## config.mk

```make
export PLATFORM = ihp-sg13g2
export DESIGN_NAME = perceptron_train_ctrl
export DESIGN_NICKNAME = d
export VERILOG_FILES = /design/src/rtl/perceptron_train_ctrl.sv
export SDC_FILE = /design/constraint.sdc
export NUM_CORES = 1
export LEC_CHECK = 0
export ABC_AREA = 1
export BUFFER_PORTS_ARGS = -buffer_cell sg13g2_buf_2
export CORE_UTILIZATION = 35
export DETAILED_ROUTE_END_ITERATION = 7
export SYNTH_ARGS = -nofsm -noshare
export SYNTH_HDL_FRONTEND = slang
export SYNTH_SLANG_ARGS = --single-unit
```

## constraint.sdc

```tcl
create_clock -name clk -period 8.19 [get_ports clk]
set_input_delay 1.638 -clock clk [delete_from_list [all_inputs] [get_ports clk]]
set_output_delay 1.638 -clock clk [all_outputs]
set_load 0.01 [all_outputs]
```

## src/rtl/perceptron_train_ctrl.sv

```systemverilog
// Single-layer perceptron training controller: owns the weight file, runs one MAC per
// cycle over samples/dimensions and applies w += (y - act)*x until an error-free epoch.
module perceptron_train_ctrl #(
    parameter int unsigned N_SAMPLES  = 3,
    parameter int unsigned DIM        = 2,
    parameter int unsigned DATA_W     = 8,
    parameter int unsigned MAX_EPOCHS = 16
) (
    input  logic                               clk,
    input  logic                               rst_n,
    input  logic                               start,
    output logic [$clog2(N_SAMPLES)-1:0]       smp_idx,
    output logic [$clog2(DIM)-1:0]             dim_idx,
    input  logic signed [DATA_W-1:0]           x_data,
    input  logic                               y_data,
    input  logic                               w_wr_en,
    input  logic [$clog2(DIM)-1:0]             w_wr_idx,
    input  logic signed [DATA_W-1:0]           w_wr_data,
    input  logic [$clog2(DIM)-1:0]             w_rd_idx,
    output logic signed [DATA_W-1:0]           w_rd_data,
    output logic                               busy,
    output logic                               done,
    output logic                               converged,
    output logic                               act_out,
    output logic [$clog2(MAX_EPOCHS+1)-1:0]    epoch_cnt
);

    localparam int unsigned SMP_W  = $clog2(N_SAMPLES);
    localparam int unsigned DIM_W  = $clog2(DIM);
    localparam int unsigned EP_W   = $clog2(MAX_EPOCHS + 1);
    localparam int unsigned ERR_W  = $clog2(N_SAMPLES + 1);
    localparam int unsigned PROD_W = 2 * DATA_W;
    localparam int unsigned ACC_W  = 2 * DATA_W + DIM_W + 1;

    typedef enum logic [2:0] {S_IDLE, S_MAC, S_ACT, S_UPD, S_NEXT, S_DONE} state_e;

    state_e                   state_q, state_d;
    logic signed [ACC_W-1:0]  acc_q, acc_d;
    logic [SMP_W-1:0]         smp_q, smp_d;
    logic [DIM_W-1:0]         dim_q, dim_d;
    logic [ERR_W-1:0]         errs_q, errs_d;
    logic [EP_W-1:0]          epoch_q, epoch_d;
    logic                     err_pos_q, err_pos_d;
    logic                     busy_q, busy_d;
    logic                     done_q, done_d;
    logic                     conv_q, conv_d;
    logic                     act_q, act_d;
    logic signed [DATA_W-1:0] w_q [DIM];
    logic signed [DATA_W-1:0] w_d [DIM];

    logic signed [PROD_W-1:0] prod;
    logic [DATA_W:0]          upd_sum;
    logic [DATA_W-1:0]        upd_sat;
    logic                     last_dim;
    logic                     last_smp;
    logic                     acc_pos;

    assign prod     = PROD_W'(x_data) * PROD_W'(w_q[dim_q]);
    assign upd_sum  = err_pos_q ? ({w_q[dim_q][DATA_W-1], w_q[dim_q]} + {x_data[DATA_W-1], x_data})
                                : ({w_q[dim_q][DATA_W-1], w_q[dim_q]} - {x_data[DATA_W-1], x_data});
    assign last_dim = (dim_q == DIM_W'(DIM - 1));
    assign last_smp = (smp_q == SMP_W'(N_SAMPLES - 1));
    assign acc_pos  = !acc_q[ACC_W-1] && (acc_q != '0);

    // Clamp the one-bit-wider update back into the signed weight range
    always_comb begin
        upd_sat = upd_sum[DATA_W-1:0];
        if (upd_sum[DATA_W] != upd_sum[DATA_W-1]) begin
            upd_sat = upd_sum[DATA_W] ? {1'b1, {(DATA_W-1){1'b0}}} : {1'b0, {(DATA_W-1){1'b1}}};
        end
    end

    always_comb begin
        state_d   = state_q;
        acc_d     = acc_q;
        smp_d     = smp_q;
        dim_d     = dim_q;
        errs_d    = errs_q;
        epoch_d   = epoch_q;
        err_pos_d = err_pos_q;
        conv_d    = conv_q;
        act_d     = act_q;
        w_d       = w_q;

        case (state_q)
            S_IDLE: begin
                if (w_wr_en) begin
                    w_d[w_wr_idx] = w_wr_data;
                end
                if (start) begin
                    state_d = S_MAC;
                    acc_d   = '0;
                    smp_d   = '0;
                    dim_d   = '0;
                    errs_d  = '0;
                    epoch_d = '0;
                    conv_d  = 1'b0;
                end
            end
            S_MAC: begin
                acc_d = acc_q + ACC_W'(prod);
                if (last_dim) begin
                    dim_d   = '0;
                    state_d = S_ACT;
                end else begin
                    dim_d = dim_q + DIM_W'(1);
                end
            end
            S_ACT: begin
                act_d = acc_pos;
                if (y_data != acc_pos) begin
                    errs_d    = errs_q + ERR_W'(1);
                    err_pos_d = y_data;
                    state_d   = S_UPD;
                end else begin
                    state_d = S_NEXT;
                end
            end
            S_UPD: begin
                w_d[dim_q] = upd_sat;
                if (last_dim) begin
                    dim_d   = '0;
                    state_d = S_NEXT;
                end else begin
                    dim_d = dim_q + DIM_W'(1);
                end
            end
            S_NEXT: begin
                acc_d = '0;
                dim_d = '0;
                if (!last_smp) begin
                    smp_d   = smp_q + SMP_W'(1);
                    state_d = S_MAC;
                end else begin
                    epoch_d = epoch_q + EP_W'(1);
                    if (errs_q == '0) begin
                        conv_d  = 1'b1;
                        state_d = S_DONE;
                    end else if (epoch_q == EP_W'(MAX_EPOCHS - 1)) begin
                        state_d = S_DONE;
                    end else begin
                        smp_d   = '0;
                        errs_d  = '0;
                        state_d = S_MAC;
                    end
                end
            end
            S_DONE: begin
                state_d = S_IDLE;
            end
            default: begin
                state_d = S_IDLE;
            end
        endcase

        busy_d = (state_d != S_IDLE) && (state_d != S_DONE);
        done_d = (state_d == S_DONE);
    end

    always_ff @(posedge clk or negedge rst_n) begin
        if (!rst_n) begin
            state_q   <= S_IDLE;
            acc_q     <= '0;
            smp_q     <= '0;
            dim_q     <= '0;
            errs_q    <= '0;
            epoch_q   <= '0;
            err_pos_q <= 1'b0;
            busy_q    <= 1'b0;
            done_q    <= 1'b0;
            conv_q    <= 1'b0;
            act_q     <= 1'b0;
            w_q       <= '{default: '0};
        end else begin
            state_q   <= state_d;
            acc_q     <= acc_d;
            smp_q     <= smp_d;
            dim_q     <= dim_d;
            errs_q    <= errs_d;
            epoch_q   <= epoch_d;
            err_pos_q <= err_pos_d;
            busy_q    <= busy_d;
            done_q    <= done_d;
            conv_q    <= conv_d;
            act_q     <= act_d;
            w_q       <= w_d;
        end
    end

    assign smp_idx   = smp_q;
    assign dim_idx   = dim_q;
    assign w_rd_data = w_q[w_rd_idx];
    assign busy      = busy_q;
    assign done      = done_q;
    assign converged = conv_q;
    assign act_out   = act_q;
    assign epoch_cnt = epoch_q;

endmodule

```

==> results.json, run 1 <==
{
  "status": "completed",
  "taps": 0,
  "clock_skew_ns": 0.005626,
  "vias_per_cell": 5.780,
  "cp_slowest_cell": "nor3_1",
  "rsz0062_at_grt": "false",
  "syn-mean-instance-area_um2": 11.20,
  "antenna_left": 0,
  "route.metal3.wl_mm": 11.10,
  "grt_max_degree": 9,
  "crit_type": "input port to register",
  "finalWorstSetupSlack_ns": 3.875,
  "drt_pass1_iterations": 5,
  "crit_top_cell": "nand2_2",
  "syn_nets": 1098,
  "gr-total-overflow": 0,
  "cp_slowest_stage_delay_ns": 0.26,
  "wl_metal2_mm": 11.67,
  "cts_setup_buffers": 0,
  "fmax_mhz": 231.8,
  "route.detailed.drc": 0,
  "drive_above_1_share_pct": 11.46,
  "synth.distinct_cells": 31,
  "cts_hold_buffers": 0,
  "cts_root_buffer": "buf_8",
  "clk_latency_ns": 0.18,
  "critPathLaunchType": "input port",
  "grt_pass1_wl_mm": 38.25,
  "end_kind": "register",
  "dr.first_iter.drc_count": 297,
  "die_h_um": 220.5,
  "clk_pin_slew_worst_paths_ns": 0.03,
  "ys_seq_area_share_pct": 21.16,
  "dieWidth_um": 220.5,
  "grt_pass1_vias": 6649,
  "slew_headroom_pct": 84.38,
  "setup_viol": 0,
  "synth-warning-count": 1,
  "finalMaxSlewViolations": 0,
  "route.metal4.wl_um": 626,
  "min_period_over_period_pct": 52.69,
  "cts_tree": "built",
  "multi_input_area_um2": 8306,
  "tightestPinTransition_ns": 0.3916,
  "fp.dieArea_um2": 48620,
  "io_pins": 43,
  "ys_seq_elements": 52,
  "drv_cap": 0,
  "critPathRequiredTime_ns": 8.26,
  "diodes": 0,
  "syn_inst": 1075,
  "cts_buffers": 9,
  "syn_area_um2": 12040,
  "routabilityCongestion": 0.5074,
  "drv_fanout": 0,
  "port_buffers": 42,
  "rows": 48,
  "wirelength_mm": 23.40,
  "hold_class": "register to register",
  "hold_viol": 0,
  "clock-sinks": 52,
  "dp_hpwl_mm": 19.66,
  "cts_buffer_depth": 2,
  "fin_setup_tns_ns": 0,
  "vias": 6555,
  "htreeDepth": 3,
  "seqCellArea_um2": 2547,
  "core_um2": 33530,
  "wl_per_cell_um": 20.63,
  "antenna_found_initial": 0,
  "dp_slack_ns": 3.729,
  "syn_to_final_growth_pct": 4.128,
  "final_nets": 1155,
  "layout_min_cycle_time_ns": 4.315,
  "cts_resized": 0,
  "start_util_pct": 35.91,
  "num-fill-cells": 2283,
  "path_max_fanout": 6,
  "track_usage_pct": 6.593,
  "arrival_ns": 4.38
}
[cells by family after synthesis]
kind of cell,Yosys count,share of synthesized area (%)
and+or+nand+nor,509,35.27
AOI/OAI and AO/OA,188,15.50
buffers and inverters,175,9.870
xor gates and xnor gates,151,18.20
DFF,52,21.16
[placed cells by master (no fill, tap or decap), types with 5 or more instances in the layout]
cell type	synthesis	final
and2_1	17	17
nand2b_1	15	15
buf_1	14	29
nor2b_1	21	21
nand2_2	47	47
nor3_1	10	10
xnor2_1	80	80
o21ai_1	68	68
a21o_1	26	26
dfrbpq_1	52	52
a21oi_1	69	69
a21oi_2	5	5
nor2_2	11	11
a22oi_1	19	19
buf_2	4	42
nand3b_1	8	8
inv_2	8	8
buf_8	3	9
nand2_1	187	187
xor2_1	71	71
nand3_1	76	76
inv_1	138	142
nor2_1	108	108
[routing by layer]
layer / vias up / part of all wire [%] / global-route usage [%]
Metal5: - / 0 / 0
Metal4: 0 / 2.7 / 0.06329
Metal3: 110 / 47 / 11.69
Metal2: 2886 / 50 / 14.88
Metal1: 3559 / - / -
[final timing paths]
| check | start | endpoint | slack [ns] | cells after the start |
|---|---|---|---|---|
| setup / recovery | x_data[4] | acc_q[16] | 3.88 | 34 |
| min in group asynchronous | rst_n | acc_q[17] | 1.68 | 1 |
| max in group asynchronous | rst_n | w_q[8] | 5.71 | 4 |
| setup reg to reg | dim_idx | acc_q[17] | 4.75 | 27 |
| hold reg to reg | errs_q[0] | errs_q[1] | 0.29 | 2 |
| hold / removal | errs_q[0] | errs_q[1] | 0.29 | 2 |
[cells in the mapped netlist]
cell	n	area, µm²
nand2_1	187	1357
inv_1	138	751.2
nor2_1	108	783.8
xnor2_1	80	1161
nand3_1	76	689.5
xor2_1	71	1031
a21oi_1	69	626.0
o21ai_1	68	616.9
dfrbpq_1	52	2547
nand2_2	47	511.7
a21o_1	26	330.2
nor2b_1	21	190.5
a22oi_1	19	206.1
and2_1	17	154.2
nand2b_1	15	136.1
buf_1	14	101.6
nor2_2	11	119.8
nor3_1	10	90.72
inv_2	8	58.06
nand3b_1	8	101.6
a21oi_2	5	72.58
buf_2	4	36.29
nand2b_2	4	58.06
buf_8	3	70.76
inv_4	3	32.66
nand4_1	3	32.66
buf_16	2	90.72
buf_4	2	29.03
nor4_1	2	21.77
a221oi_1	1	14.52
inv_8	1	18.14
[layout make-up]
cell class	instances	share of cell area, %
Clock inverter	4	0.1736
Inverter	150	6.859
Timing Repair Buffer	71	4.717
Multi-Input combinational cell	848	66.24
Clock buffer	9	1.693
Sequential cell	52	20.32
[sequential cells by signal, indices dropped and copies added, names as in the netlist]
signal     cells
acc_q         18
act_out        1
busy           1
converged      1
dim_idx        1
done           1
epoch_cnt      5
err_pos_q      1
errs_q         2
smp_idx        2
state_q        3
w_q           16
[stage by stage]
step	hold WS, ns	cell area (µm²)	cells	utilization (%)
6_report	0.2941	12540	1134	37.40
3_3_place_gp	0.2891	12310	1121	36.70
5_1_grt	0.3225	12540	1134	37.40
2_1_floorplan	0.2723	12040	1075	-
3_5_place_dp	0.2864	12310	1121	36.70
4_1_cts	0.2995	12540	1134	37.40
[worst max-delay path, delay by kind of cell]
kind	cells	cell delay, ns
AOI/OAI and AO/OA	2	0.19
buffers and inverters	5	0.40
and+or+nand+nor	27	2.13
Power of run 1 is left out: the tool's default activity adds up to more than one toggle a clock period on the data nets, which glitch-free logic cannot reach.
==> inputs of run 2 (changes only) <==
==> constraint.sdc (replaced) <==
create_clock -name clk -period 3.8 [get_ports clk]
set_input_delay 0.76 -clock clk [delete_from_list [all_inputs] [get_ports clk]]
set_output_delay 0.76 -clock clk [all_outputs]
set_load 0.01 [all_outputs]
==> run 2 against run 1 <==
  * Clock skew is 0.00089 ns higher
  * Wire length about the same
  * Die area is the same
  * Largest cell class unchanged
  * Critical path depth decreased by 9
  * Non-clock buffer count is the same
  * Via count is 0.12% higher
  * Sequential share of layout area barely moved
  * Design area rose by 0.15%
==> results.json, run 2 (synthesis gave the netlist of run 1 again) <==
{
  "wirelength_mm": 23.39,
  "rsz0062_at_grt": "false",
  "grtUsagemetal4_pct": 0,
  "largest_register_ffs": 18,
  "antenna_found_initial": 0,
  "layout_min_cycle_time_ns": 3.317,
  "path_max_fanout": 8,
  "min_from": "converged",
  "drv_cap": 0,
  "min_to": "converged",
  "cts_tree": "built",
  "grtUsagemetal3_pct": 10.95,
  "cp_slowest_stage_delay_ns": 0.35,
  "vias": 6563,
  "dp_hpwl_mm": 19.79,
  "rows": 48,
  "cts_buffers": 9,
  "cts_buffer_depth": 2,
  "dp_slack_ns": 0.2354,
  "diodes": 0,
  "dr.first_iter.drc_count": 350,
  "port_buffers": 42,
  "hold_viol": 0,
  "htreeDepth": 3,
  "track_usage_pct": 6.571,
  "setup_viol": 0,
  "reg2reg_depth": 25,
  "drive_above_1_share_pct": 11.73,
  "grt_use_metal2_pct": 15.80,
  "crit-reg2reg-capture": "acc_q[17]",
  "slew_headroom_pct": 85.39,
  "final_common_cell": "nand2_1",
  "route.detailed.drc": 0,
  "critPathLaunchType": "register",
  "cts_hold_buffers": 0,
  "routabilityCongestion": 0.5090,
  "io_pins": 43,
  "start_util_pct": 35.91,
  "syn_to_final_growth_pct": 4.279,
  "tightestPinTransition_ns": 0.3663,
  "finalWorstSetupSlack_ns": 0.4825,
  "status": "completed",
  "wl_per_cell_um": 20.63,
  "fmax_mhz": 301.4,
  "taps": 0,
  "cts_root_buffer": "buf_8",
  "hold_path_depth": 2,
  "grt_busiest_layer": "Metal2",
  "cp_slowest_cell": "dfrbpq_1",
  "arrival_ns": 3.39,
  "crit_family": "simple AND/OR/NAND/NOR gates",
  "regMostFlops": "acc_q",
  "antenna_left": 0,
  "critPathBufInv": 2,
  "core_um2": 33530,
  "gr-total-overflow": 0,
  "drv_fanout": 0,
  "final_cell_mix": "nand2_1 (187), inv_1 (142), nor2_1 (107)",
  "end_kind": "register",
  "die_h_um": 220.5,
  "grt_pass1_vias": 6539,
  "vias_per_cell": 5.787,
  "final_nets": 1155,
  "fin_setup_tns_ns": 0,
  "finalMaxSlewViolations": 0,
  "clk_latency_ns": 0.18,
  "grt_max_degree": 9,
  "clock-sinks": 52,
  "r2r-start": "dim_idx",
  "clk_pin_slew_worst_paths_ns": 0.04,
  "fp.dieArea_um2": 48620,
  "min_period_over_period_pct": 87.30,
  "crit_type": "register to register",
  "hold_class": "register to register",
  "dieWidth_um": 220.5,
  "drt_pass1_iterations": 4,
  "critPathRequiredTime_ns": 3.87,
  "clock_skew_ns": 0.006511,
  "grt_pass1_wl_mm": 38.17,
  "r2r_slack_ns": 0.48
}
## run 2: cell count changes in the layout (fill, tap and decap cells not counted)
cell and change:
nor3_2 +2, nor2_1 -1, nor3_1 -2, nor2_2 +1
## run 2: worst max-delay path by stage
stage	startpoint	to	cells after the start
2_1_floorplan	x_data[7]	acc_q[17]	23
3_3_place_gp	x_data[4]	acc_q[16]	34
3_5_place_dp	x_data[4]	acc_q[16]	34
4_1_cts	dim_idx	acc_q[17]	24
5_1_grt	dim_idx	acc_q[17]	34
6_report	dim_idx	acc_q[17]	25
## run 2: repair_timing
action | in CTS | in global routing
resized for setup | 0 | 3
setup endpoints to repair | 0 | 3
setup buffers | 0 | 0
## run 2: stage by stage
| stage | cell area [µm²] | hold WS (ns) | util, % | instances |
|---|---|---|---|---|
| floorplan | 12040 | 0.2723 | - | 1075 |
| global placement | 12310 | 0.2881 | 36.70 | 1121 |
| detailed placement | 12310 | 0.2863 | 36.70 | 1121 |
| CTS | 12540 | 0.3047 | 37.40 | 1134 |
| global route | 12560 | 0.3155 | 37.45 | 1134 |
| finish | 12560 | 0.2983 | 37.45 | 1134 |
## run 2: metal layers
layer | vias to the layer above | wire length (µm)
Metal5 | - | 26
Metal4 | 2 | 748
Metal3 | 122 | 10740
Metal2 | 2883 | 11880
Metal1 | 3556 | -
## run 2: worst min-delay path, stage by stage, from the launching register on
cell and delay (ns):
dfrbpq_1 0.18, inv_1 0.03, a21oi_1 0.06
## run 2: cell type report
class | count | area (µm²)
Clock buffer | 9 | 212.3
Timing Repair Buffer | 71 | 591.5
Inverter | 150 | 860.0
Fill cell | 2261 | 20970
Clock inverter | 4 | 21.77
Sequential cell | 52 | 2547
Multi-Input combinational cell | 848 | 8324
Power of run 2 is left out for the same reason.
==> inputs of run 3 (changes only) <==
--- a/config.mk
+++ b/config.mk
@@ -9,6 +9,7 @@
 export BUFFER_PORTS_ARGS = -buffer_cell sg13g2_buf_2
 export CORE_UTILIZATION = 35
 export DETAILED_ROUTE_END_ITERATION = 7
+export PLACE_DENSITY = 0.53
 export SYNTH_ARGS = -nofsm -noshare
 export SYNTH_HDL_FRONTEND = slang
 export SYNTH_SLANG_ARGS = --single-unit
==> run 3 against run 2 <==
  * Clock skew shrank 0.00081 ns
  * Sequential cell count is the same
  * Critical path depth grew 9
  * Design area is essentially flat
  * Maximum frequency shrank 2.7%
  * Hold slack lost 0.0031 ns
  * Final cell count is essentially flat
  * Largest cell class unchanged
  * Wire length grew 3.0%
  * Count of clock-buffer cells in the layout is the same
==> results.json, run 3 (synthesis gave the netlist of run 1 again) <==
{
  "clk_latency_ns": 0.19,
  "clock-sinks": 52,
  "crit_type": "input port to register",
  "rows": 48,
  "cts_tree": "built",
  "clock_skew_ns": 0.005704,
  "reg2reg_depth": 32,
  "drv_cap": 0,
  "cts_hold_buffers": 0,
  "layout_min_cycle_time_ns": 3.410,
  "end_kind": "register",
  "wl_per_cell_um": 21.24,
  "hold_viol": 0,
  "antenna_left": 0,
  "htreeDepth": 3,
  "tightestPinTransition_ns": 0.3707,
  "die_h_um": 220.5,
  "taps": 0,
  "dp_hpwl_mm": 20.50,
  "grt_pass1_vias": 6702,
  "critPathLaunchType": "input port",
  "cts_setup_buffers": 0,
  "crit_top_cell": "nand2_2",
  "slew_headroom_pct": 85.21,
  "r2r_slack_ns": 0.47,
  "drv_fanout": 0,
  "diodes": 0,
  "antenna_found_initial": 0,
  "fp.dieArea_um2": 48620,
  "start_util_pct": 35.91,
  "cts_buffers": 9,
  "cts_resized": 0,
  "final_common_cell": "nand2_1",
  "regMostFlops": "acc_q",
  "hold_class": "register to register",
  "routabilityCongestion": 0.5186,
  "min_from": "errs_q[0]",
  "cts_buffer_depth": 2,
  "stdcell_count": 1135,
  "largest_register_ffs": 18,
  "io_pins": 43,
  "wirelength_mm": 24.10,
  "rsz0062_at_grt": "false",
  "vias": 6518,
  "grt_pass1_wl_mm": 38.71,
  "final_cell_mix": "nand2_1 (187), inv_1 (142), nor2_1 (108)",
  "path_max_fanout": 6,
  "gr-total-overflow": 0,
  "vias_per_cell": 5.743,
  "dieWidth_um": 220.5,
  "cp_slowest_stage_delay_ns": 0.26,
  "hold_path_depth": 2,
  "fin_util_pct": 37.45,
  "syn_to_final_growth_pct": 4.264,
  "setup_viol": 0,
  "grt_max_degree": 9,
  "core_um2": 33530,
  "finalMaxSlewViolations": 0,
  "arrival_ns": 3.48,
  "clk_pin_slew_worst_paths_ns": 0.04,
  "port_buffers": 42,
  "place_area_um2": 12310,
  "drt_pass1_iterations": 4,
  "fmax_mhz": 293.3,
  "min_period_over_period_pct": 89.74,
  "fin_setup_tns_ns": 0,
  "finalInstanceArea_um2": 12560,
  "min_to": "errs_q[1]",
  "num-fill-cells": 2343,
  "cp_slowest_cell": "nor3_1",
  "dr.first_iter.drc_count": 245,
  "critPathRequiredTime_ns": 3.87,
  "drive_above_1_share_pct": 11.63,
  "route.detailed.drc": 0,
  "status": "completed",
  "crit-reg2reg-capture": "acc_q[17]",
  "place_inst": 1122,
  "r2r-start": "dim_idx",
  "track_usage_pct": 6.775,
  "final_nets": 1156,
  "cts_root_buffer": "buf_8"
}
==> run 3: layout make-up <==
class                           instances  area [µm²]  area share (%)
Multi-Input combinational cell        848        8314           66.21
Sequential cell                        52        2547           20.29
Inverter                              150       860.0           6.850
Timing Repair Buffer                   72       600.6           4.783
Clock buffer                            9       212.3           1.691
Clock inverter                          4       21.77          0.1734
==> run 3: routing by layer <==
metal / global-route usage, % / up-vias / part of all wire (%) / routed length, µm
Metal5: 0 / - / 0 / 0
Metal4: 0 / 0 / 2.7 / 652
Metal3: 11.87 / 82 / 47 / 11380
Metal2: 15.54 / 2879 / 50 / 12070
Metal1: - / 3557 / - / -
==> run 3: worst max-delay path by stage <==
stage	startpoint	end	slack (ns)	cells past startpoint
after floorplan	x_data[7]	acc_q[17]	0.68	23
after global placement	x_data[3]	acc_q[16]	0.32	29
after detailed placement	x_data[4]	acc_q[17]	0.20	34
after CTS	x_data[4]	acc_q[17]	0.42	34
after global routing	x_data[4]	acc_q[17]	0.02	34
final	x_data[4]	acc_q[17]	0.39	34
==> run 3: stage by stage <==
stage	hold slack, ns	setup WS (ns)
finish	0.2953	0.3900
global route	0.3128	0.01720
CTS	0.2991	0.4166
detailed placement	0.2882	0.2010
global placement	0.2885	0.3171
floorplan	0.2723	0.6757
==> run 3: worst max-delay path: cells and delay by family <==
family                 cells  cell delay [ns]
buffers and inverters      4             0.34
AOI/OAI and AO/OA          1             0.08
and+or+nand+nor           29             2.29
Power of run 3 is left out for the same reason.
